The PDK used here is IHP SG13G2 with a modified .lib file: the timing, capacitance and power values were changed, while the .lef, .gds and wire RC files are unchanged. All results below are for the modified .lib, and differ from what the original PDK gives.

File: src/rtl/sum_seg_sequencer.sv
// Captures an 8-bit sum, converts it to BCD with a sequential double-dabble and
// loops the decimal digits on a single 7-segment display with leading-zero blanking.
module sum_seg_sequencer #(
    parameter int HOLD_CYCLES  = 10000000,
    parameter int BLANK_CYCLES = 2000000,
    parameter int CNT_W        = 24
) (
    input  logic       clk,
    input  logic       rst_n,
    input  logic       ena,
    input  logic       load,
    input  logic [7:0] value,
    output logic [6:0] seg,
    output logic       dp,
    output logic       busy,
    output logic       frame_start
);

    // state   | meaning
    // IDLE    | display dark, waiting for the first load
    // CONVERT | double-dabble, one value bit per cycle, 8 cycles
    // SHOW    | current digit lit for HOLD_CYCLES
    // GAP     | display dark for BLANK_CYCLES between digits
    typedef enum logic [1:0] {IDLE, CONVERT, SHOW, GAP} state_t;

    localparam logic [CNT_W-1:0] CONV_LAST  = CNT_W'(7);
    localparam logic [CNT_W-1:0] HOLD_LAST  = CNT_W'(HOLD_CYCLES - 1);
    localparam logic [CNT_W-1:0] BLANK_LAST = CNT_W'(BLANK_CYCLES - 1);
    localparam logic [1:0]       DIG_UNITS  = 2'd2;

    state_t           state_q, state_d;
    logic [7:0]       val_q, val_d;
    logic [11:0]      bcd_q, bcd_d;
    logic [CNT_W-1:0] cnt_q, cnt_d;
    logic [1:0]       dig_q, dig_d;
    logic [6:0]       seg_q, seg_d;
    logic             dp_q, dp_d;
    logic             busy_q, busy_d;
    logic             fs_q, fs_d;
    logic             load_go;
    logic [3:0]       cur_digit;

    // Digit index: 0 = hundreds, 1 = tens, 2 = units.
    function automatic logic [1:0] first_digit(input logic [11:0] b);
        if (b[11:8] != 4'd0)
            return 2'd0;
        else if (b[7:4] != 4'd0)
            return 2'd1;
        else
            return 2'd2;
    endfunction

    function automatic logic [6:0] encode(input logic [3:0] d);
        case (d)
            4'd0:    return 7'h3F;
            4'd1:    return 7'h06;
            4'd2:    return 7'h5B;
            4'd3:    return 7'h4F;
            4'd4:    return 7'h66;
            4'd5:    return 7'h6D;
            4'd6:    return 7'h7D;
            4'd7:    return 7'h07;
            4'd8:    return 7'h7F;
            4'd9:    return 7'h6F;
            default: return 7'h00;
        endcase
    endfunction

    function automatic logic [11:0] dabble_step(input logic [11:0] b, input logic in_bit);
        logic [11:0] a;
        a = b;
        for (int i = 0; i < 3; i++) begin
            if (a[i*4 +: 4] >= 4'd5)
                a[i*4 +: 4] = a[i*4 +: 4] + 4'd3;
        end
        return {a[10:0], in_bit};
    endfunction

    assign load_go = load & ena;

    always_comb begin
        case (dig_q)
            2'd0:    cur_digit = bcd_q[11:8];
            2'd1:    cur_digit = bcd_q[7:4];
            default: cur_digit = bcd_q[3:0];
        endcase
    end

    always_comb begin
        state_d = state_q;
        val_d   = val_q;
        bcd_d   = bcd_q;
        cnt_d   = cnt_q;
        dig_d   = dig_q;

        if (load_go) begin
            state_d = CONVERT;
            val_d   = value;
            bcd_d   = '0;
            cnt_d   = '0;
        end else begin
            case (state_q)
                IDLE: ;
                CONVERT: begin
                    bcd_d = dabble_step(bcd_q, val_q[7]);
                    val_d = {val_q[6:0], 1'b0};
                    if (cnt_q == CONV_LAST) begin
                        state_d = SHOW;
                        cnt_d   = '0;
                        dig_d   = first_digit(bcd_d);
                    end else begin
                        cnt_d = cnt_q + CNT_W'(1);
                    end
                end
                SHOW: begin
                    if (cnt_q == HOLD_LAST) begin
                        state_d = GAP;
                        cnt_d   = '0;
                    end else begin
                        cnt_d = cnt_q + CNT_W'(1);
                    end
                end
                GAP: begin
                    if (cnt_q == BLANK_LAST) begin
                        state_d = SHOW;
                        cnt_d   = '0;
                        dig_d   = (dig_q == DIG_UNITS) ? first_digit(bcd_q) : dig_q + 2'd1;
                    end else begin
                        cnt_d = cnt_q + CNT_W'(1);
                    end
                end
                default: state_d = IDLE;
            endcase
        end

        // Outputs follow the registered state one cycle later; a new load blanks at once.
        seg_d  = (!load_go && state_q == SHOW) ? encode(cur_digit) : 7'h00;
        dp_d   = !load_go && state_q == SHOW && dig_q == DIG_UNITS;
        busy_d = (state_d == CONVERT);
        fs_d   = !load_go && state_q == SHOW && cnt_q == '0 && dig_q == first_digit(bcd_q);
    end

    always_ff @(posedge clk or negedge rst_n) begin
        if (!rst_n) begin
            state_q <= IDLE;
            val_q   <= '0;
            bcd_q   <= '0;
            cnt_q   <= '0;
            dig_q   <= '0;
            seg_q   <= '0;
            dp_q    <= 1'b0;
            busy_q  <= 1'b0;
            fs_q    <= 1'b0;
        end else if (ena) begin
            state_q <= state_d;
            val_q   <= val_d;
            bcd_q   <= bcd_d;
            cnt_q   <= cnt_d;
            dig_q   <= dig_d;
            seg_q   <= seg_d;
            dp_q    <= dp_d;
            busy_q  <= busy_d;
            fs_q    <= fs_d;
        end
    end

    assign seg         = seg_q;
    assign dp          = dp_q;
    assign busy        = busy_q;
    assign frame_start = fs_q;

endmodule

File: config.mk
export PLATFORM = ihp-sg13g2
export DESIGN_NAME = sum_seg_sequencer
export DESIGN_NICKNAME = d
export VERILOG_FILES = /design/src/rtl/sum_seg_sequencer.sv
export SDC_FILE = /design/constraint.sdc
export NUM_CORES = 1
export LEC_CHECK = 0
export BUFFER_PORTS_ARGS = -buffer_cell sg13g2_buf_2
export CAP_MARGIN = 10
export CELL_PAD_IN_SITES_DETAIL_PLACEMENT = 0
export CELL_PAD_IN_SITES_GLOBAL_PLACEMENT = 2
export CORE_UTILIZATION = 42
export CTS_BUF_LIST = sg13g2_buf_4 sg13g2_buf_8
export DETAILED_ROUTE_END_ITERATION = 7
export GPL_TIMING_DRIVEN = 1
export LIB_FILES = /design/modified/sg13g2_stdcell_typ_1p20V_25C.lib
export PLACE_DENSITY_LB_ADDON = 0.1
export RECOVER_POWER = 25
export SYNTH_ARGS = -nofsm -noshare
export SYNTH_HDL_FRONTEND = slang
export SYNTH_SLANG_ARGS = --single-unit
File: constraint.sdc
create_clock -name clk -period 2.75 [get_ports clk]
set_input_delay 0.1375 -clock clk [delete_from_list [all_inputs] [get_ports clk]]
set_output_delay 0.1375 -clock clk [all_outputs]
set_load 0.01 [all_outputs]
File: ihp-sg13g2_excerpts/config.mk
# Some lines of ihp-sg13g2/config.mk
# The design's config.mk overrides what is set with ?=.
export DONT_USE_CELLS += \
sg13g2_lgcp_1 \
sg13g2_sighold \
sg13g2_slgcp_1 \
sg13g2_dfrbp_2
export IO_PLACER_V ?= Metal2
export IO_PLACER_H ?= Metal3
export CORE_MARGIN ?= 17.5
export PLACE_DENSITY ?= 0.65
export MIN_ROUTING_LAYER    ?= Metal2
export MAX_ROUTING_LAYER    ?= Metal5
File: ihp-sg13g2_excerpts/tech.lef
# Some lines of ihp-sg13g2/lef/sg13g2_tech.lef
LAYER Metal1
  TYPE ROUTING ;
  DIRECTION HORIZONTAL ;
  PITCH 0.42 ;
  WIDTH 0.16 ;
END Metal1
LAYER Metal2
  TYPE ROUTING ;
  DIRECTION VERTICAL ;
  PITCH 0.48 ;
  WIDTH 0.20 ;
END Metal2
LAYER Metal3
  TYPE ROUTING ;
  DIRECTION HORIZONTAL ;
  PITCH 0.42 ;
  WIDTH 0.20 ;
END Metal3
LAYER Metal4
  TYPE ROUTING ;
  DIRECTION VERTICAL ;
  PITCH 0.48 ;
  WIDTH 0.20 ;
END Metal4
LAYER Metal5
  TYPE ROUTING ;
  DIRECTION HORIZONTAL ;
  PITCH 0.42 ;
  WIDTH 0.20 ;
END Metal5
# Some lines of ihp-sg13g2/lef/sg13g2_stdcell.lef
SITE CoreSite
  CLASS CORE ;
  SIZE 0.48 BY 3.78 ;
END CoreSite
File: ihp-sg13g2_excerpts/setRC.tcl
# Some lines of ihp-sg13g2/setRC.tcl
# kohm/um and pF/um, for estimates until the routed wires are extracted.
set_layer_rc -layer Metal2 -resistance 2.53519E-03 -capacitance 1.69121E-04
set_layer_rc -layer Metal3 -resistance 1.54329E-03 -capacitance 1.82832E-04
set_layer_rc -layer Metal4 -resistance 6.31424E-04 -capacitance 1.66454E-04
set_layer_rc -layer Metal5 -resistance 6.84051E-04 -capacitance 8.57431E-05
set_wire_rc -signal -resistance 2.07259E-03 -capacitance 1.73072E-04
set_wire_rc -clock -resistance 2.48603E-03 -capacitance 1.44812E-04
File: ihp-sg13g2_excerpts/modified/cells.lib
/* Modified .lib (not the original IHP SG13G2 values) */
/* Excerpt of the modified library that the flow read. Cells: for some kinds of gate, the type with
   the most total area after synthesis of run 1. Some cells of the worst setup path after layout of
   run 1 are included. Some of that path's arcs have their delay table, with only the index points
   near the path's slews and loads. Where several tables fit an arc's edges, the slowest sets its
   delay; tables that set no delay on this path are left out. The other tables are samples, cut to
   their first index points. Other cells, attributes and tables are omitted. */
/* /design/modified/sg13g2_stdcell_typ_1p20V_25C.lib (modified) */
library (sg13g2_stdcell_typ_1p20V_25C) {
  delay_model : table_lookup;
  capacitive_load_unit (1,pf);
  leakage_power_unit : "1pW";
  time_unit : "1ns";
  voltage_unit : "1V";
  nom_voltage : 1.2;
  power_lut_template (POWER_7x7ds1) {
    variable_1 : input_transition_time;
    variable_2 : total_output_net_capacitance;
  }
  lu_table_template (TIMING_DELAY_7x7ds1) {
    variable_1 : input_net_transition;
    variable_2 : total_output_net_capacitance;
  }
  power_lut_template (passive_POWER_7x1ds1) {
    variable_1 : input_transition_time;
  }
  cell (sg13g2_a21o_1) {
    area : 12.7008;
    pin (X) {
      direction : "output";
      function : "((A1*A2)+B1)";
      timing () {
        related_pin : "A2";
        timing_sense : positive_unate;
        timing_type : combinational;
        when : "!B1";
        cell_fall (TIMING_DELAY_7x7ds1) {
          index_1 ("0.0966, 0.174");
          index_2 ("0.001, 0.0234");
          values ( \
            "0.243837, 0.364343", \
            "0.284073, 0.407124" \
          );
        }
      }
    }
    pin (A1) {
      direction : "input";
      capacitance : 0.00244582;
      rise_capacitance : 0.00243898;
      fall_capacitance : 0.00245267;
    }
    pin (A2) {
      direction : "input";
      capacitance : 0.00252661;
      rise_capacitance : 0.00256625;
      fall_capacitance : 0.00248695;
    }
    pin (B1) {
      direction : "input";
      capacitance : 0.00236847;
      rise_capacitance : 0.00242636;
      fall_capacitance : 0.00231058;
    }
  }
  cell (sg13g2_a21oi_1) {
    area : 9.072;
    cell_leakage_power : 51.5147;
    pin (Y) {
      direction : "output";
      function : "!((A1*A2)+B1)";
    }
    pin (A1) {
      direction : "input";
      capacitance : 0.00271253;
      rise_capacitance : 0.00268733;
      fall_capacitance : 0.00273773;
    }
    pin (A2) {
      direction : "input";
      capacitance : 0.00274454;
      rise_capacitance : 0.00278624;
      fall_capacitance : 0.00270284;
    }
    pin (B1) {
      direction : "input";
      capacitance : 0.00259046;
      rise_capacitance : 0.00265392;
      fall_capacitance : 0.00252701;
    }
  }
  cell (sg13g2_and2_1) {
    area : 9.072;
    cell_leakage_power : 103.208;
    pin (X) {
      direction : "output";
      function : "(A*B)";
    }
    pin (A) {
      direction : "input";
      capacitance : 0.00251713;
      rise_capacitance : 0.00251893;
      fall_capacitance : 0.00251533;
    }
    pin (B) {
      direction : "input";
      capacitance : 0.00251076;
      rise_capacitance : 0.0025636;
      fall_capacitance : 0.00245791;
    }
  }
  cell (sg13g2_and4_1) {
    area : 14.5152;
    pin (X) {
      direction : "output";
      function : "(A*B*C*D)";
      timing () {
        related_pin : "B";
        timing_sense : positive_unate;
        timing_type : combinational;
        cell_rise (TIMING_DELAY_7x7ds1) {
          index_1 ("0.0186, 0.0966, 0.174");
          index_2 ("0.001, 0.0234");
          values ( \
            "0.242408, 0.400514", \
            "0.298387, 0.457035", \
            "0.343064, 0.504488" \
          );
        }
      }
      timing () {
        related_pin : "D";
        timing_sense : positive_unate;
        timing_type : combinational;
        cell_rise (TIMING_DELAY_7x7ds1) {
          index_1 ("0.174, 0.3294");
          index_2 ("0.001, 0.0234");
          values ( \
            "0.357479, 0.517602", \
            "0.417443, 0.582717" \
          );
        }
      }
    }
    pin (A) {
      direction : "input";
      capacitance : 0.00234607;
      rise_capacitance : 0.00233284;
      fall_capacitance : 0.00235931;
    }
    pin (B) {
      direction : "input";
      capacitance : 0.00247083;
      rise_capacitance : 0.00250496;
      fall_capacitance : 0.0024367;
    }
    pin (C) {
      direction : "input";
      capacitance : 0.00246628;
      rise_capacitance : 0.00250962;
      fall_capacitance : 0.00242294;
    }
    pin (D) {
      direction : "input";
      capacitance : 0.00247416;
      rise_capacitance : 0.00252685;
      fall_capacitance : 0.00242146;
    }
  }
  cell (sg13g2_and4_2) {
    area : 16.3296;
    pin (X) {
      direction : "output";
      function : "(A*B*C*D)";
      timing () {
        related_pin : "D";
        timing_sense : positive_unate;
        timing_type : combinational;
        cell_rise (TIMING_DELAY_7x7ds1) {
          index_1 ("0.0966, 0.174, 0.3294, 0.6408");
          index_2 ("0.001, 0.0468");
          values ( \
            "0.37354, 0.562256", \
            "0.414793, 0.605028", \
            "0.480381, 0.675488", \
            "0.582992, 0.788504" \
          );
        }
      }
    }
    pin (A) {
      direction : "input";
      capacitance : 0.00234993;
      rise_capacitance : 0.0023413;
      fall_capacitance : 0.00235858;
    }
    pin (B) {
      direction : "input";
      capacitance : 0.00246765;
      rise_capacitance : 0.0025064;
      fall_capacitance : 0.00242892;
    }
    pin (C) {
      direction : "input";
      capacitance : 0.00246549;
      rise_capacitance : 0.0025134;
      fall_capacitance : 0.00241757;
    }
    pin (D) {
      direction : "input";
      capacitance : 0.00247213;
      rise_capacitance : 0.00252936;
      fall_capacitance : 0.0024149;
    }
  }
  cell (sg13g2_buf_8) {
    area : 23.5872;
    cell_leakage_power : 387.906;
    pin (X) {
      direction : "output";
      function : "A";
      timing () {
        related_pin : "A";
        timing_sense : positive_unate;
        timing_type : combinational;
        cell_rise (TIMING_DELAY_7x7ds1) {
          index_1 ("0.0186, 0.0966, 0.174");
          index_2 ("0.001, 0.1872");
          values ( \
            "0.0620161, 0.142869", \
            "0.103983, 0.186141", \
            "0.131286, 0.215624" \
          );
        }
      }
    }
    pin (A) {
      direction : "input";
      capacitance : 0.00976499;
      rise_capacitance : 0.00992809;
      fall_capacitance : 0.0096019;
    }
  }
  cell (sg13g2_dfrbpq_1) {
    area : 48.9888;
    cell_leakage_power : 219.522;
    pin (Q) {
      direction : "output";
      function : "IQ";
      timing () {
        related_pin : "CLK";
        timing_sense : non_unate;
        timing_type : rising_edge;
        cell_rise (TIMING_DELAY_7x7ds1) {
          index_1 ("0.0186, 0.0966, 0.174");
          index_2 ("0.001, 0.0234, 0.039");
          values ( \
            "0.268857, 0.381076, 0.45558", \
            "0.333479, 0.446687, 0.52139", \
            "0.377629, 0.49063, 0.565314" \
          );
        }
      }
    }
    pin (CLK) {
      direction : "input";
      capacitance : 0.00232653;
      rise_capacitance : 0.00249425;
      fall_capacitance : 0.00213085;
      internal_power () {
        rise_power (passive_POWER_7x1ds1) {
          index_1 ("0.0186, 0.0966");
          values ( \
            "0.0106049, 0.0102341" \
          );
        }
      }
    }
    pin (D) {
      direction : "input";
      capacitance : 0.00119248;
      rise_capacitance : 0.00118401;
      fall_capacitance : 0.00120096;
    }
    pin (RESET_B) {
      direction : "input";
      capacitance : 0.00427279;
      rise_capacitance : 0.00428114;
      fall_capacitance : 0.00426584;
    }
    ff (IQ,IQN) {
      clear : "RESET_B'";
      clocked_on : "CLK";
      next_state : "D";
    }
  }
  cell (sg13g2_inv_1) {
    area : 5.4432;
    cell_leakage_power : 33.3917;
    pin (Y) {
      direction : "output";
      function : "!(A)";
      timing () {
        related_pin : "A";
        timing_sense : negative_unate;
        timing_type : combinational;
        cell_rise (TIMING_DELAY_7x7ds1) {
          index_1 ("0.0186, 0.0966");
          index_2 ("0.001, 0.0234, 0.039");
          values ( \
            "0.0376334, 0.155361, 0.234491", \
            "0.0728951, 0.233104, 0.315386" \
          );
        }
      }
    }
    pin (A) {
      direction : "input";
      capacitance : 0.0031542;
      rise_capacitance : 0.00321112;
      fall_capacitance : 0.00309728;
    }
  }
  cell (sg13g2_mux2_1) {
    area : 18.144;
    cell_leakage_power : 157.657;
    pin (X) {
      direction : "output";
      function : "(!S*A0)+(S*A1)";
      timing () {
        related_pin : "A0";
        timing_sense : positive_unate;
        timing_type : combinational;
        cell_rise (TIMING_DELAY_7x7ds1) {
          index_1 ("0.0186, 0.0966, 0.174");
          index_2 ("0.001, 0.0234");
          values ( \
            "0.131419, 0.248891", \
            "0.190493, 0.30852", \
            "0.230693, 0.350205" \
          );
        }
      }
    }
    pin (A0) {
      direction : "input";
      capacitance : 0.00308641;
      rise_capacitance : 0.00313354;
      fall_capacitance : 0.00303927;
    }
    pin (A1) {
      direction : "input";
      capacitance : 0.00320192;
      rise_capacitance : 0.00324886;
      fall_capacitance : 0.00315498;
    }
    pin (S) {
      direction : "input";
      capacitance : 0.00560584;
      rise_capacitance : 0.00565721;
      fall_capacitance : 0.00555447;
    }
  }
  cell (sg13g2_nand2_1) {
    area : 7.2576;
    cell_leakage_power : 34.9356;
    pin (Y) {
      direction : "output";
      function : "!(A*B)";
      timing () {
        related_pin : "A";
        timing_sense : negative_unate;
        timing_type : combinational;
        cell_rise (TIMING_DELAY_7x7ds1) {
          index_1 ("0.0186, 0.0966, 0.174");
          index_2 ("0.001, 0.0234");
          values ( \
            "0.0308965, 0.11813", \
            "0.0594396, 0.176138", \
            "0.0736838, 0.222099" \
          );
        }
      }
      internal_power () {
        related_pin : "B";
        rise_power (POWER_7x7ds1) {
          index_1 ("0.0186, 0.0966");
          index_2 ("0.001, 0.0234, 0.039");
          values ( \
            "0.00205242, 0.00220766, 0.00218169", \
            "0.00189191, 0.00206443, 0.00206989" \
          );
        }
      }
    }
    pin (A) {
      direction : "input";
      capacitance : 0.00331882;
      rise_capacitance : 0.00336679;
      fall_capacitance : 0.00327085;
    }
    pin (B) {
      direction : "input";
      capacitance : 0.00342484;
      rise_capacitance : 0.00356043;
      fall_capacitance : 0.00328923;
    }
  }
  cell (sg13g2_nor2_1) {
    area : 7.2576;
    cell_leakage_power : 53.071;
    pin (Y) {
      direction : "output";
      function : "!(A+B)";
      timing () {
        related_pin : "A";
        timing_sense : negative_unate;
        timing_type : combinational;
        cell_rise (TIMING_DELAY_7x7ds1) {
          index_1 ("0.0186, 0.0966");
          index_2 ("0.001, 0.0234");
          values ( \
            "0.0448843, 0.185021", \
            "0.0702033, 0.218323" \
          );
        }
      }
    }
    pin (A) {
      direction : "input";
      capacitance : 0.00331434;
      rise_capacitance : 0.00328328;
      fall_capacitance : 0.00334541;
    }
    pin (B) {
      direction : "input";
      capacitance : 0.00318178;
      rise_capacitance : 0.00326212;
      fall_capacitance : 0.00310142;
    }
  }
  cell (sg13g2_o21ai_1) {
    area : 9.072;
    cell_leakage_power : 53.1888;
    pin (Y) {
      direction : "output";
      function : "!((A1+A2)*B1)";
      timing () {
        related_pin : "A2";
        timing_sense : negative_unate;
        timing_type : combinational;
        cell_fall (TIMING_DELAY_7x7ds1) {
          index_1 ("0.0186, 0.0966");
          index_2 ("0.001, 0.0234, 0.039");
          values ( \
            "0.0778584, 0.264673, 0.391763", \
            "0.12388, 0.334107, 0.462839" \
          );
        }
      }
      internal_power () {
        related_pin : "B1";
        rise_power (POWER_7x7ds1) {
          index_1 ("0.0186, 0.0966, 0.174");
          index_2 ("0.001, 0.0234, 0.039");
          values ( \
            "0.00163983, 0.00213711, 0.00212973", \
            "0.00149133, 0.00190857, 0.0019463", \
            "0.0016349, 0.0017685, 0.00190053" \
          );
        }
      }
    }
    pin (A1) {
      direction : "input";
      capacitance : 0.00266352;
      rise_capacitance : 0.0027367;
      fall_capacitance : 0.00259035;
    }
    pin (A2) {
      direction : "input";
      capacitance : 0.00263907;
      rise_capacitance : 0.00278676;
      fall_capacitance : 0.00249139;
    }
    pin (B1) {
      direction : "input";
      capacitance : 0.00253561;
      rise_capacitance : 0.0026067;
      fall_capacitance : 0.00246452;
    }
  }
  cell (sg13g2_or4_1) {
    area : 14.5152;
    cell_leakage_power : 88.1174;
    pin (X) {
      direction : "output";
      function : "(A+B+C+D)";
      timing () {
        related_pin : "A";
        timing_sense : positive_unate;
        timing_type : combinational;
        cell_rise (TIMING_DELAY_7x7ds1) {
          index_1 ("0.0186, 0.0966, 0.174");
          index_2 ("0.001, 0.0234, 0.039");
          values ( \
            "0.083762, 0.170117, 0.224906", \
            "0.137181, 0.223346, 0.278154", \
            "0.174095, 0.261791, 0.3164" \
          );
        }
      }
    }
    pin (A) {
      direction : "input";
      capacitance : 0.00227731;
      rise_capacitance : 0.0022889;
      fall_capacitance : 0.00226572;
    }
    pin (B) {
      direction : "input";
      capacitance : 0.00219749;
      rise_capacitance : 0.00222838;
      fall_capacitance : 0.00216661;
    }
    pin (C) {
      direction : "input";
      capacitance : 0.00216866;
      rise_capacitance : 0.00221353;
      fall_capacitance : 0.00212381;
    }
    pin (D) {
      direction : "input";
      capacitance : 0.00209642;
      rise_capacitance : 0.00218818;
      fall_capacitance : 0.00200465;
    }
  }
  cell (sg13g2_xor2_1) {
    area : 14.5152;
    cell_leakage_power : 153.398;
    pin (X) {
      direction : "output";
      function : "(A^B)";
      timing () {
        related_pin : "A";
        timing_sense : non_unate;
        timing_type : combinational;
        cell_rise (TIMING_DELAY_7x7ds1) {
          index_1 ("0.0186, 0.0966, 0.174");
          index_2 ("0.001, 0.0234, 0.039");
          values ( \
            "0.103945, 0.337481, 0.497428", \
            "0.154591, 0.396068, 0.556536", \
            "0.185585, 0.445385, 0.607197" \
          );
        }
      }
    }
    pin (A) {
      direction : "input";
      capacitance : 0.00586018;
      rise_capacitance : 0.00592992;
      fall_capacitance : 0.00579042;
    }
    pin (B) {
      direction : "input";
      capacitance : 0.00523832;
      rise_capacitance : 0.00532111;
      fall_capacitance : 0.00515554;
    }
  }
}
(results with the modified .lib)
Yosys cells after proc, flatten, opt, wreduce, memory -nomap -nowiden
Memory sizes are Yosys's and may differ from the RTL's.
Index checks and enable logic that the tools add are counted.
Widths: inputs -> output; s select.

cells by class
  add/subtract/negate cells = 5
  multiply operators = 0
  divide/modulo/power cells = 0
  $lt $le $gt $ge = 3
  equality and inequality tests = 12
  shifts and indexed selects = 0
  muxes and demuxes = 33
  bitwise gates (word level) = 2
  reduce and logical (&&, ||, !) cells = 17

operators by type and width
  kind                   number
  $mux 24                4
  $pmux 24 s3            1
  $add 24x1->24 const B  1
  $eq 24x21->1 const B   1
  $eq 24x24->1 const B   1
  $eq 24x3->1 const B    1
  $logic_not 24->1       1
  $mux 12                2
  $mux 4                 6
  $mux 2                 11
  $reduce_bool 4->1      5
  $mux 8                 2
  $ge 4x3->1 const B     3
  $mux 3                 3
  $add 4x2->4 const B    2
  $pmux 4 s2             1
  $mux 7                 1
  $eq 2x1->1 const B     3
  $eq 2x2->1 const B     3
  $pmux 2 s3             1
  $reduce_and 5->1       1
  $logic_and 1x1->1      4
  $ne 2x2->1 const B     2
  $pmux 2 s2             1
  9 further kinds        11

storage, ports and cells
  bits in registers = 58
  latch bits = 0
  RAM bits = 0
  memory bits (read-only) = 112
  input bits = 12
  output and inout bits = 10
  logic and storage cells = 82
  memories kept = 1

memory list
  name              depth  width  rd ports  clocked after Yosys merged registers in  wr ports  RTL line  RTL
  (name not given)  16     7      1         0                                        0         54        case (d)

Depth between registers and ports, before layout
Gate-level depths: netlist of run 1.

  depth in word-level cells = 9
  depth in mapped cells = 8
  depth with buffers taken out = 5

Worst setup path after synthesis of run 1
Ideal clock, no wire load.

  path type = register -> register
  start point = register cnt_q[9]
  end point = register cnt_q[18]
  setup time = 0.216 ns
  arrival = 1.898 ns
  data required time = 2.534 ns
  path slack = 0.635 ns
  stages on the path, launching flop included = 7
  path buffers = 1
  clock period less this slack = 2.115 ns
  cell sequence = dfrbpq_1 and4_2 and4_1 buf_2 and4_1 o21ai_1 a21o_1

on the way
  longest elaborated chain between the ends = 4
  elaborated cells between the ends (all ways) = 9
  classes of those cells = add/sub: 1; eq/ne: 3; mux: 5

RTL lines
  item                                         RTL line       RTL
  from (decl)                                  34             logic [CNT_W-1:0] cnt_q, cnt_d;
  from (signal assigned)                       158            cnt_q <= cnt_d;
  $add 24x1->24, or another cell as far along  112, 120, 129
  $mux 24 (on tied branches)                   124, 107, 116
  $pmux 24 s3 *                                102            case (state_q)
  $mux 24 *                                    96             if (load_go) begin

Every way passes the cells marked *; elsewhere a longest branch is shown, timed or not.
A chain may end at the register's enable or synchronous reset.

Final worst setup path of run 1
Ends and elaborated chain as after synthesis.

Cells and area after synthesis of run 1, for the excerpt's cell types
cells by type
  cell type                      number  area of all instances (um2)
  dfrbpq_1                       58      2,841.4
  o21ai_1                        54      489.9
  nand2_1                        37      268.5
  nor2_1                         33      239.5
  xor2_1                         15      217.7
  buf_8                          9       212.3
  mux2_1                         11      199.6
  a21oi_1                        19      172.4
  and2_1                         12      108.9
  or4_1                          7       101.6
  and4_1                         6       87.1
  inv_1                          15      81.6
  a21o_1                         4       50.8
  and4_2                         2       32.7
  types not in the excerpt (24)  138     1,454.8
  all cells                      420     6,558.8

Slew, load and delay along the final worst setup path of run 1
Extracted parasitics: loads include the wires, and delays are computed at the effective capacitance, not at the whole load.

start of the path
  path type = register -> register
  launch clock arrival = 0.3852 ns

arcs
  cell type  timing arc  edges         input wire delay (ns)  input transition (ns)  fanout  load (pF)  cell delay (ns)  output arrival (ns)
  dfrbpq_1   CLK -> Q    rise -> rise  0.0000                 0.0360                 6       0.0298     0.4262           0.8114
  and4_2     D -> X      rise -> rise  0.0006                 0.2178                 4       0.0166     0.4986           1.3105
  and4_1     B -> X      rise -> rise  0.0001                 0.1342                 4       0.0226     0.4740           1.7846
  and4_1     D -> X      rise -> rise  0.0004                 0.2177                 1       0.0047     0.4009           2.1859
  o21ai_1    A2 -> Y     rise -> fall  0.0000                 0.0926                 1       0.0034     0.1444           2.3303
  a21o_1     A2 -> X     fall -> fall  0.0000                 0.1156                 1       0.0018     0.2582           2.5886

at the end point
  arrival = 2.5886 ns
  data required time = 2.9323 ns
  path slack = 0.3437 ns

(results with the modified .lib)
==> results of run 1 <==
path summary, 6_finish.rpt:
kind / to / slack, ps / cells past startpoint
worst max-delay path: cnt_q[18] / 340 / 5
worst min-delay path: val_q[0] / 80 / 3
worst max register to register: cnt_q[18] / 340 / 5
worst min register to register: val_q[3] / 520 / 2
max in group asynchronous: cnt_q[8] / 1840 / 4
min in group asynchronous: bcd_q[1] / 160 / 1
logic make-up (layout without fill, tap and decap cells):
family                    Yosys count  in the layout  synth area share (%)
AOI/OAI and AO/OA                  92             92                  13.7
xor gates and xnor gates           21             21                  4.65
and+or+nand+nor                   184            184                  26.6
muxes                              11             11                  3.04
DFF                                58             58                  43.3
buffers and inverters              54             92                  8.63
flip-flops by register name, indices dropped and copies added (netlist names):
register     cells
dig_q            2
val_q            8
state_q          2
busy             1
bcd_q           12
dp               1
frame_start      1
seg              7
cnt_q           24
critical path, stage by stage (launching register included):
cell      delay [ps]
dfrbpq_1         430
and4_2           500
and4_1           470
and4_1           400
o21ai_1          140
a21o_1           260
cells in the final DEF, fill, tap and decap left out:
| cell | synthesis | layout |
|---|---|---|
| a21o_1 | 4 | 4 |
| a21o_2 | 1 | 1 |
| a21oi_1 | 19 | 19 |
| a21oi_2 | 3 | 3 |
| a221oi_1 | 3 | 3 |
| a22oi_1 | 8 | 8 |
| and2_1 | 12 | 12 |
| and3_1 | 5 | 5 |
| and3_2 | 1 | 1 |
| and4_1 | 6 | 6 |
| and4_2 | 2 | 2 |
| buf_1 | 23 | 34 |
| buf_2 | 5 | 20 |
| buf_4 | 1 | 1 |
| buf_8 | 9 | 16 |
| dfrbpq_1 | 58 | 58 |
| inv_1 | 15 | 21 |
| mux2_1 | 11 | 11 |
| nand2_1 | 37 | 37 |
| nand2b_1 | 15 | 15 |
| nand3_1 | 17 | 17 |
| nand3b_1 | 3 | 3 |
| nand4_1 | 10 | 10 |
| nor2_1 | 33 | 33 |
| nor2b_1 | 1 | 1 |
| nor3_1 | 13 | 13 |
| nor3_2 | 1 | 1 |
| nor4_1 | 10 | 10 |
| nor4_2 | 2 | 2 |
| o21ai_1 | 54 | 54 |
| or2_1 | 6 | 6 |
| or3_1 | 1 | 1 |
| or3_2 | 1 | 1 |
| or4_1 | 7 | 7 |
| or4_2 | 1 | 1 |
| xnor2_1 | 6 | 6 |
| xor2_1 | 15 | 15 |
power by group through the flow:
stage,registers (mW),logic (mW),clock network (mW)
finish,1.17,0.140,0.792
global placement,1.18,0.141,0
detailed placement,1.18,0.140,0
CTS,1.17,0.141,0.813
floorplan,1.17,0.125,0
global route,1.17,0.157,0.851
per-stage QoR:
step	power [mW]	setup WS, ps	std cells	utilization, %	hold WS [ps]
2_1_floorplan	1.30	635	420	-	304
3_3_place_gp	1.32	390	435	43.3	473
3_5_place_dp	1.32	378	435	43.3	472
4_1_cts	2.12	343	458	46.1	57.1
5_1_grt	2.18	144	458	46.1	106
6_report	2.10	344	458	46.1	81.2
routing by layer:
metal / vias to the layer above / global-route usage [%] / share of wire [%]
Metal5: - / 0 / 0.31
Metal4: 2 / 0 / 3.4
Metal3: 65 / 11.0 / 47
Metal2: 1466 / 16.2 / 49
Metal1: 1581 / - / -
area by class of cell:
type | count | area [µm²]
Multi-Input combinational cell | 308 | 3150
Inverter | 15 | 81.6
Timing Repair Buffer | 54 | 428
Sequential cell | 58 | 2840
Clock buffer | 17 | 392
Clock inverter | 6 | 32.7
Fill cell | 933 | 8110
==> flow_summary.yaml, run 1 <==
status:
  status: "finished with violations"
  failed_checks: "max-fanout violations"
detailed_routing:
  antenna_left: 0
  wl_metal2_mm: 5.94
  route.metal4.wl_um: 405
  wl_mm: 12.0
  vias: 3114
  drtIter0Drc: 174
  detail_route.first_pass.iterations: 4
  routed_via_density: 6.80
  drc: 0
  metal3WireLength_mm: 5.61
  wl_per_cell_um: 26.2
die:
  boundaryPins: 22
  die_h_um: 160
  die_x_um: 160
  dieArea_um2: 25600
  row_count: 32
  nWellTaps: 0
  start_util_pct: 43.6
  core_um2: 15000
worst_setup_path:
  crit_required_ps: 2930
  worst_setup_path_end_kind: "flip-flop"
  r2r_start: "cnt_q[9]"
  arrival_ps: 2590
  crit_start: "cnt_q[9]"
  critPathKind: "reg2reg"
  critPathLaunchType: "flip-flop"
  crit_fanout: 6
sta:
  min_period_ps: 2410
  drv_fanout: 1
  relSlewSlack_pct: 79.4
  worst_pin_slew_ps: 518
  rsz0062_at_grt: "false"
  setup_tns_ps: 0
  fin_crit_sh_pct: 87.5
  fin_skew_ps: 6.14
  slew_viol_final: 0
  hold_viol: 0
  setup_viol: 0
  max_freq_mhz: 416
clock_tree:
  cts_setup_buffers: 0
  clk_pin_slew_ps: 40
  htree_levels: 4
  ctsResizeCount: 0
  cts_tree: "done"
  cts_num_sinks: 58
  cts.path.max_buffers: 2
  clk_latency_ps: 390
  root_buffer: "buf_4"
  hold_buffers: 0
  cts_buffers: 17
yosys:
  yosysUniqueCellTypes: 38
  synthFlopType: "dfrbpq_1"
  syn_inst: 420
  syn_nets: 432
  yosysMostFrequentCell: "dfrbpq_1"
  ys_warn_count: 1
  avgSynthCellArea_um2: 15.6
  synth_top_cell_by_area: "dfrbpq_1"
  netlist_area_um2: 6560
  ys_top_cells_by_count: "58 x dfrbpq_1, 54 x o21ai_1, 37 x nand2_1"
  synth_area_leaders: "dfrbpq_1 43%, o21ai_1 7.5%, nand2_1 4.1%, nor2_1 3.7%, xor2_1 3.3%"
  synth.top_cell.area_share_pct: 43.3
  ys_seq_area_share_pct: 43.3
  ys_ff_latch: 58
placement:
  place_area_um2: 6500
  port_buffers: 21
  gp_congestion: 0.488
  hpwl_mm: 9.05
grt:
  grt_start_max_net_pins: 17
  antenna_found_initial: 0
  grt.overflow.total: 0
  grt_pass1_wl_mm: 19.8
  grt_pass1_vias: 3163
  grt_use_total_pct: 6.65
power_and_ir_drop:
  switching_share_pct: 17.2
  power.internal_mw: 1.74
  power_leakage_nw: 282
  irDropWorstVdd_v: 0.0189
  combPwrFrac_pct: 6.7
  switching_power_uw: 360
  p_seq_share_pct: 55.6
  clockPowerShare_pct: 37.7
  p_per_area_nw_per_um2: 303
cells_and_area:
  diodes: 0
  layout-drive-gt1-share_pct: 10.7
  layout.nets: 466
  area_delta_synth_final_pct: 5.62
  fin_area_um2: 6930
min_path:
  hold_path.class: "in2reg"
  hp-start: "value[0]"
job:
  drv_cap: 0
No activity file was read; power rests on OpenSTA's default activity.
==> run 2: changes to the inputs <==
--- a/config.mk
+++ b/config.mk
@@ -5,17 +5,19 @@
 export SDC_FILE = /design/constraint.sdc
 export NUM_CORES = 1
 export LEC_CHECK = 0
+export ABC_AREA = 1
 export BUFFER_PORTS_ARGS = -buffer_cell sg13g2_buf_2
 export CAP_MARGIN = 10
 export CELL_PAD_IN_SITES_DETAIL_PLACEMENT = 0
 export CELL_PAD_IN_SITES_GLOBAL_PLACEMENT = 2
-export CORE_UTILIZATION = 42
+export CORE_UTILIZATION = 39
 export CTS_BUF_LIST = sg13g2_buf_4 sg13g2_buf_8
 export DETAILED_ROUTE_END_ITERATION = 7
 export GPL_TIMING_DRIVEN = 1
 export LIB_FILES = /design/modified/sg13g2_stdcell_typ_1p20V_25C.lib
 export PLACE_DENSITY_LB_ADDON = 0.1
 export RECOVER_POWER = 25
+export SLEW_MARGIN = 20
 export SYNTH_ARGS = -nofsm -noshare
 export SYNTH_HDL_FRONTEND = slang
 export SYNTH_SLANG_ARGS = --single-unit
(results with the modified .lib)
==> run 2 against run 1 <==
  * The run still ends with max-fanout violations unresolved
  * Power up 5.5%
  * Flip-flop and latch count is the same
  * Clock power hardly changed
  * Worst hold slack lost 54 ps
  * Count of clock-buffer cells in the layout is the same
  * Die area decreased by 1.4%
  * Synthesized cell count is 6.9% higher
  * Combinational power up 44%
  * Cell count rose by 11%
  * Clock skew rose by 3.4 ps
  * First-iteration DRC count shrank 34%
  * Setup slack gained 59 ps
  * Largest cell class is now sequential cells
  * Largest power group unchanged
==> flow_summary.yaml, run 2 <==
yosys:
  yosysUniqueCellTypes: 24
  avgSynthCellArea_um2: 13.3
  synthFlopType: "dfrbpq_1"
  synth_top_cell_by_area: "dfrbpq_1"
  netlist_area_um2: 5980
  ys_seq_area_share_pct: 47.5
  synth.top_cell.area_share_pct: 47.5
  syn_inst: 449
  synth_area_leaders: "dfrbpq_1 48%, nor2_1 12%, inv_1 6.7%, nor3_1 6.2%, nand2_1 5.3%"
  ys_ff_latch: 58
  syn_nets: 461
  ys_warn_count: 1
  ys_top_cells_by_count: "98 x nor2_1, 74 x inv_1, 58 x dfrbpq_1"
  yosysMostFrequentCell: "nor2_1"
worst_setup_path:
  cp_slowest_cell: "dfrbpq_1"
  crit_path_max_incr_delay_ps: 400
  critPathKind: "reg2reg"
  reg2reg_slack_ps: 400
  crit_fanout: 8
  arrival_ps: 2480
  r2r_start: "dig_q[1]"
  crit_required_ps: 2880
  cpMostUsedCell: "nor2_1"
  critPathLaunchType: "flip-flop"
  worstReg2RegEnd: "seg[6]"
  reg2reg_depth: 9
  worst_setup_path_end_kind: "flip-flop"
  crit_chain: "buf_1 -> nor2_1 -> a22oi_1 -> o21ai_1 -> inv_1 -> nor2_1 -> nor2_1 -> inv_2 -> o21ai_1"
placement:
  hpwl_mm: 8.39
  gp_congestion: 0.467
  port_buffers: 21
  place_area_um2: 6260
  place_inst: 485
die:
  nWellTaps: 0
  row_count: 32
  core_um2: 14900
  die_h_um: 159
  dieArea_um2: 25200
  boundaryPins: 22
  start_util_pct: 40.1
  die_x_um: 159
job:
  drv_cap: 0
sta:
  max_freq_mhz: 426
  hold_viol: 0
  rsz0062_at_grt: "false"
  fin_skew_ps: 9.56
  timing.hold.ws_ps: 26.8
  fin_crit_sh_pct: 85.3
  worst_pin_slew_ps: 607
  setup_tns_ps: 0
  slew_viol_final: 0
  setup_viol: 0
  drv_fanout: 1
  min_period_ps: 2350
  relSlewSlack_pct: 75.8
detailed_routing:
  drc: 0
  detail_route.first_pass.iterations: 4
  wl_mm: 10.8
  routed_via_density: 5.83
  antenna_left: 0
  drtIter0Drc: 114
  wl_per_cell_um: 21.3
  vias: 2961
min_path:
  hold_path.class: "in2reg"
  holdPathStages: 3
  min_to: "val_q[0]"
  hp-start: "value[0]"
power_and_ir_drop:
  p_per_area_nw_per_um2: 332
  irDropWorstVdd_v: 0.00685
  power_leakage_nw: 282
status:
  status: "finished with violations"
  failed_checks: "max-fanout violations"
grt:
  grt_use_total_pct: 6.20
  gr-usage-metal2_pct: 13.5
  grt.metal3_usage_pct: 11.4
  grt_pass1_vias: 3154
  grt_util_metal4_pct: 0.107
  grt.busiest_layer: "Metal2"
  grt.overflow.total: 0
  grt_start_max_net_pins: 17
  grt_pass1_wl_mm: 17.9
  antenna_found_initial: 0
clock_tree:
  cts_buffers: 17
  htree_levels: 4
  ctsResizeCount: 0
  root_buffer: "buf_4"
  clk_pin_slew_ps: 40
  clk_latency_ps: 400
  cts_num_sinks: 58
  cts.path.max_buffers: 2
  cts_setup_buffers: 0
  hold_buffers: 0
  cts_tree: "done"
cells_and_area:
  largest_register_ffs: 24
  diodes: 0
  layout.nets: 516
  final_common_cell: "nor2_1"
  fin_area_um2: 6680
  finalNonFillerCells: 508
  final_cell_mix: "98 x nor2_1, 80 x inv_1, 58 x dfrbpq_1"
  largestRegisters: "cnt_q (24), bcd_q (12), val_q (8)"
  max_flop_register: "cnt_q"
  area_delta_synth_final_pct: 11.8
  layout-drive-gt1-share_pct: 9.65
  final_core_util_pct: 44.8
-- run 2: cell count changes after synthesis, moves of 12 or more --
cell and delta:
nand2b_1 -12, xor2_1 -14, buf_1 -15, nor3_1 +28, nor2b_1 +15, and2_1 -12, nor2_1 +65, inv_1 +59
o21ai_1 -30
-- run 2: cell type report --
cell class | instances | area (µm²)
clock buffers | 17 | 392
clock inverters | 6 | 32.7
fillers | 952 | 8240
inverters | 81 | 457
multi-input cells | 301 | 2600
flip-flops and latches | 58 | 2840
repair buffers | 45 | 363
-- run 2: worst max path at each step --
stage / startpoint / to / slack (ps) / depth (start not counted)
after floorplan: cnt_q[1] / cnt_q[22] / 810 / 10
after global placement: state_q[1] / cnt_q[23] / 470 / 10
after detailed placement: state_q[1] / cnt_q[22] / 400 / 10
after CTS: dig_q[1] / seg[6] / 370 / 9
after global routing: dig_q[1] / seg[5] / 60 / 9
final: dig_q[1] / seg[6] / 400 / 9
-- run 2: worst max-delay path, delay by kind of cell (launching register included) --
kind            cells  cell delay [ps]
compound gates      3              760
buf+inv             3              540
flops               1              400
simple gates        3              380
-- run 2: kinds of logic (layout without fill, tap and decap cells) --
kind of cell,after synthesis,in the layout,share of synthesized area [%]
xor gates and xnor gates,7,7,1.70
and+or+nand+nor,229,229,31.3
buffers and inverters,90,149,9.01
AOI/OAI and AO/OA,65,65,10.5
DFF,58,58,47.5
-- run 2: power breakdown --
| group | switching, mW | internal, mW | total [mW] |
|---|---|---|---|
| combinational | 0.124 | 0.0771 | 0.201 |
| sequential | 0.0397 | 1.18 | 1.22 |
| clock | 0.250 | 0.540 | 0.790 |
-- run 2: through the flow --
stage	total power, mW	worst slack [ps]
2_1_floorplan	1.38	812
3_3_place_gp	1.44	475
3_5_place_dp	1.44	402
4_1_cts	2.24	372
5_1_grt	2.31	61.9
6_report	2.22	403
-- run 2: metal layers --
metal | wire length, µm | share of wire, %
Metal2 | 5090 | 47
Metal3 | 5610 | 52
Metal4 | 111 | 1.0
Metal5 | 10 | 0.092
==> run 3: changes to the inputs <==
--- a/config.mk
+++ b/config.mk
@@ -15,7 +15,7 @@
 export DETAILED_ROUTE_END_ITERATION = 7
 export GPL_TIMING_DRIVEN = 1
 export LIB_FILES = /design/modified/sg13g2_stdcell_typ_1p20V_25C.lib
-export PLACE_DENSITY_LB_ADDON = 0.1
+export PLACE_DENSITY = 0.84
 export RECOVER_POWER = 25
 export SLEW_MARGIN = 20
 export SYNTH_ARGS = -nofsm -noshare
(results with the modified .lib)
==> run 3 against run 2 <==
  * The flow still finishes with violations (max-fanout violations)
  * Global-route usage about the same
  * Clock skew down 1.8 ps
  * Setup slack worse by 23 ps
  * Die area unchanged
  * First-iteration DRC count up 23%
  * Highest routed layer is now Metal4
  * Fmax down 0.97%
  * Flip-flop and latch count unchanged
  * Sequential power about the same
  * Core utilization down 0.097 points
  * Register-to-register slack worse by 20 ps
==> flow_summary.yaml, run 3 (synthesized netlist as in run 2, its figures left out) <==
clock_tree:
  cts_num_sinks: 58
  htree_levels: 4
  root_buffer: "buf_4"
  cts_tree: "done"
  clk_pin_slew_ps: 40
  ctsResizeCount: 0
  cts.path.max_buffers: 2
  clk_latency_ps: 400
  cts_setup_buffers: 0
  hold_buffers: 0
  cts_buffers: 17
worst_setup_path:
  arrival_ps: 2500
  crit_required_ps: 2880
  cp_num_buf_inv: 3
  r2r_start: "dig_q[1]"
  worstReg2RegEnd: "seg[1]"
  critPathKind: "reg2reg"
  critPathLaunchType: "flip-flop"
  cp_slowest_cell: "dfrbpq_1"
  cp_top_family: "compound AO/OA/AOI/OAI gates"
  crit_path_max_incr_delay_ps: 390
  cpMostUsedCell: "nor2_1"
  reg2reg_slack_ps: 380
  reg2reg_depth: 9
  worst_setup_path_end_kind: "flip-flop"
  crit_chain: "buf_1 -> nor2_1 -> a22oi_1 -> o21ai_1 -> inv_1 -> nor2_1 -> nor2_1 -> inv_2 -> o21ai_1"
  crit_fanout: 8
grt:
  grt.overflow.total: 0
  grt_start_max_net_pins: 17
  grt_pass1_vias: 3170
  grt_use_total_pct: 6.17
  antenna_found_initial: 0
  grt_pass1_wl_mm: 18.0
power_and_ir_drop:
  p_per_area_nw_per_um2: 332
  irDropWorstVdd_v: 0.00406
  power_leakage_nw: 282
cells_and_area:
  area_delta_synth_final_pct: 11.6
  layout.nets: 514
  fillers: 964
  diodes: 0
  layout-drive-gt1-share_pct: 9.68
  largestRegisters: "cnt_q (24), bcd_q (12), val_q (8)"
  max_flop_register: "cnt_q"
  largest_register_ffs: 24
  final_cell_mix: "98 x nor2_1, 80 x inv_1, 58 x dfrbpq_1"
  final_common_cell: "nor2_1"
detailed_routing:
  metal3WireLength_mm: 5.42
  route.metal4.wl_um: 220
  antenna_left: 0
  detail_route.first_pass.iterations: 4
  routed_via_density: 5.81
  wl_mm: 10.6
  drtIter0Drc: 140
  drc: 0
  vias: 2942
  wl_per_cell_um: 20.9
  dr.max_layer_used: "Metal4"
  wl_metal2_mm: 4.92
sta:
  hold_viol: 0
  fin_skew_ps: 7.73
  setup_viol: 0
  min_period_ps: 2370
  worst_pin_slew_ps: 558
  drv_fanout: 1
  fin_crit_sh_pct: 86.2
  rsz0062_at_grt: "false"
  max_freq_mhz: 422
  slew_viol_final: 0
  setup_tns_ps: 0
  relSlewSlack_pct: 77.7
  setup_slack_ps: 380
job:
  drv_cap: 0
placement:
  port_buffers: 21
  pre_cts_slack_ps: 379
  gp_congestion: 0.475
  hpwl_mm: 8.22
die:
  die_x_um: 159
  nWellTaps: 0
  core_um2: 14900
  boundaryPins: 22
  row_count: 32
  start_util_pct: 40.1
  dieArea_um2: 25200
  die_h_um: 159
status:
  failed_checks: "max-fanout violations"
  status: "finished with violations"
min_path:
  hp-start: "value[0]"
  holdPathStages: 3
  min_to: "val_q[0]"
  hold_path.class: "in2reg"
[run 3: cell count changes in the layout (fill, tap and decap cells not counted)]
| cell | delta |
|---|---|
| buf_1 | -2 |
[run 3: worst max path at each step]
stage                    start         to  slack [ps]  cells after the start
floorplan             cnt_q[1]  cnt_q[22]         810                     10
global placement    state_q[1]  cnt_q[22]         350                     10
detailed placement    cnt_q[1]  cnt_q[22]         380                     10
CTS                   cnt_q[1]  cnt_q[22]         360                     10
global route          dig_q[1]     seg[5]          80                      9
finish                dig_q[1]     seg[1]         380                      9
[run 3: stage by stage]
| step | instance area (µm²) | hold WS (ps) | instances | utilization, % | power [mW] |
|---|---|---|---|---|---|
| after floorplan | 5980 | 300 | 449 | - | 1.38 |
| after global placement | 6250 | 427 | 483 | 41.9 | 1.43 |
| after detailed placement | 6250 | 431 | 483 | 41.9 | 1.44 |
| after CTS | 6670 | 9.03 | 506 | 44.7 | 2.23 |
| after global routing | 6670 | 17.5 | 506 | 44.7 | 2.31 |
| final | 6670 | 24.2 | 506 | 44.7 | 2.22 |
[run 3: layer usage]
layer / track usage [%] / vias to the layer above
Metal2: 13.7 / 1302
Metal5: 0 / -
Metal1: - / 1597
Metal3: 11.1 / 43
Metal4: 0.196 / 0
[run 3: tightest hold or removal path: cells and delay by family]
kind | cells | cell delay [ps]
compound gates | 1 | 100
buf+inv | 1 | 60
simple gates | 1 | 50
[run 3: final cells by class]
type	instances	area, µm²	area share [%]
sequential	58	2840	42.6
clock inverter	6	32.7	0.490
multi-input combinational	301	2600	39.0
inverter	81	457	6.86
timing repair buffer	43	348	5.22
clock buffer	17	392	5.88
[run 3: where the power goes]
group          switching [mW]  internal [mW]
sequential             0.0376           1.18
combinational           0.123         0.0766
clock                   0.255          0.540
total                   0.415           1.80
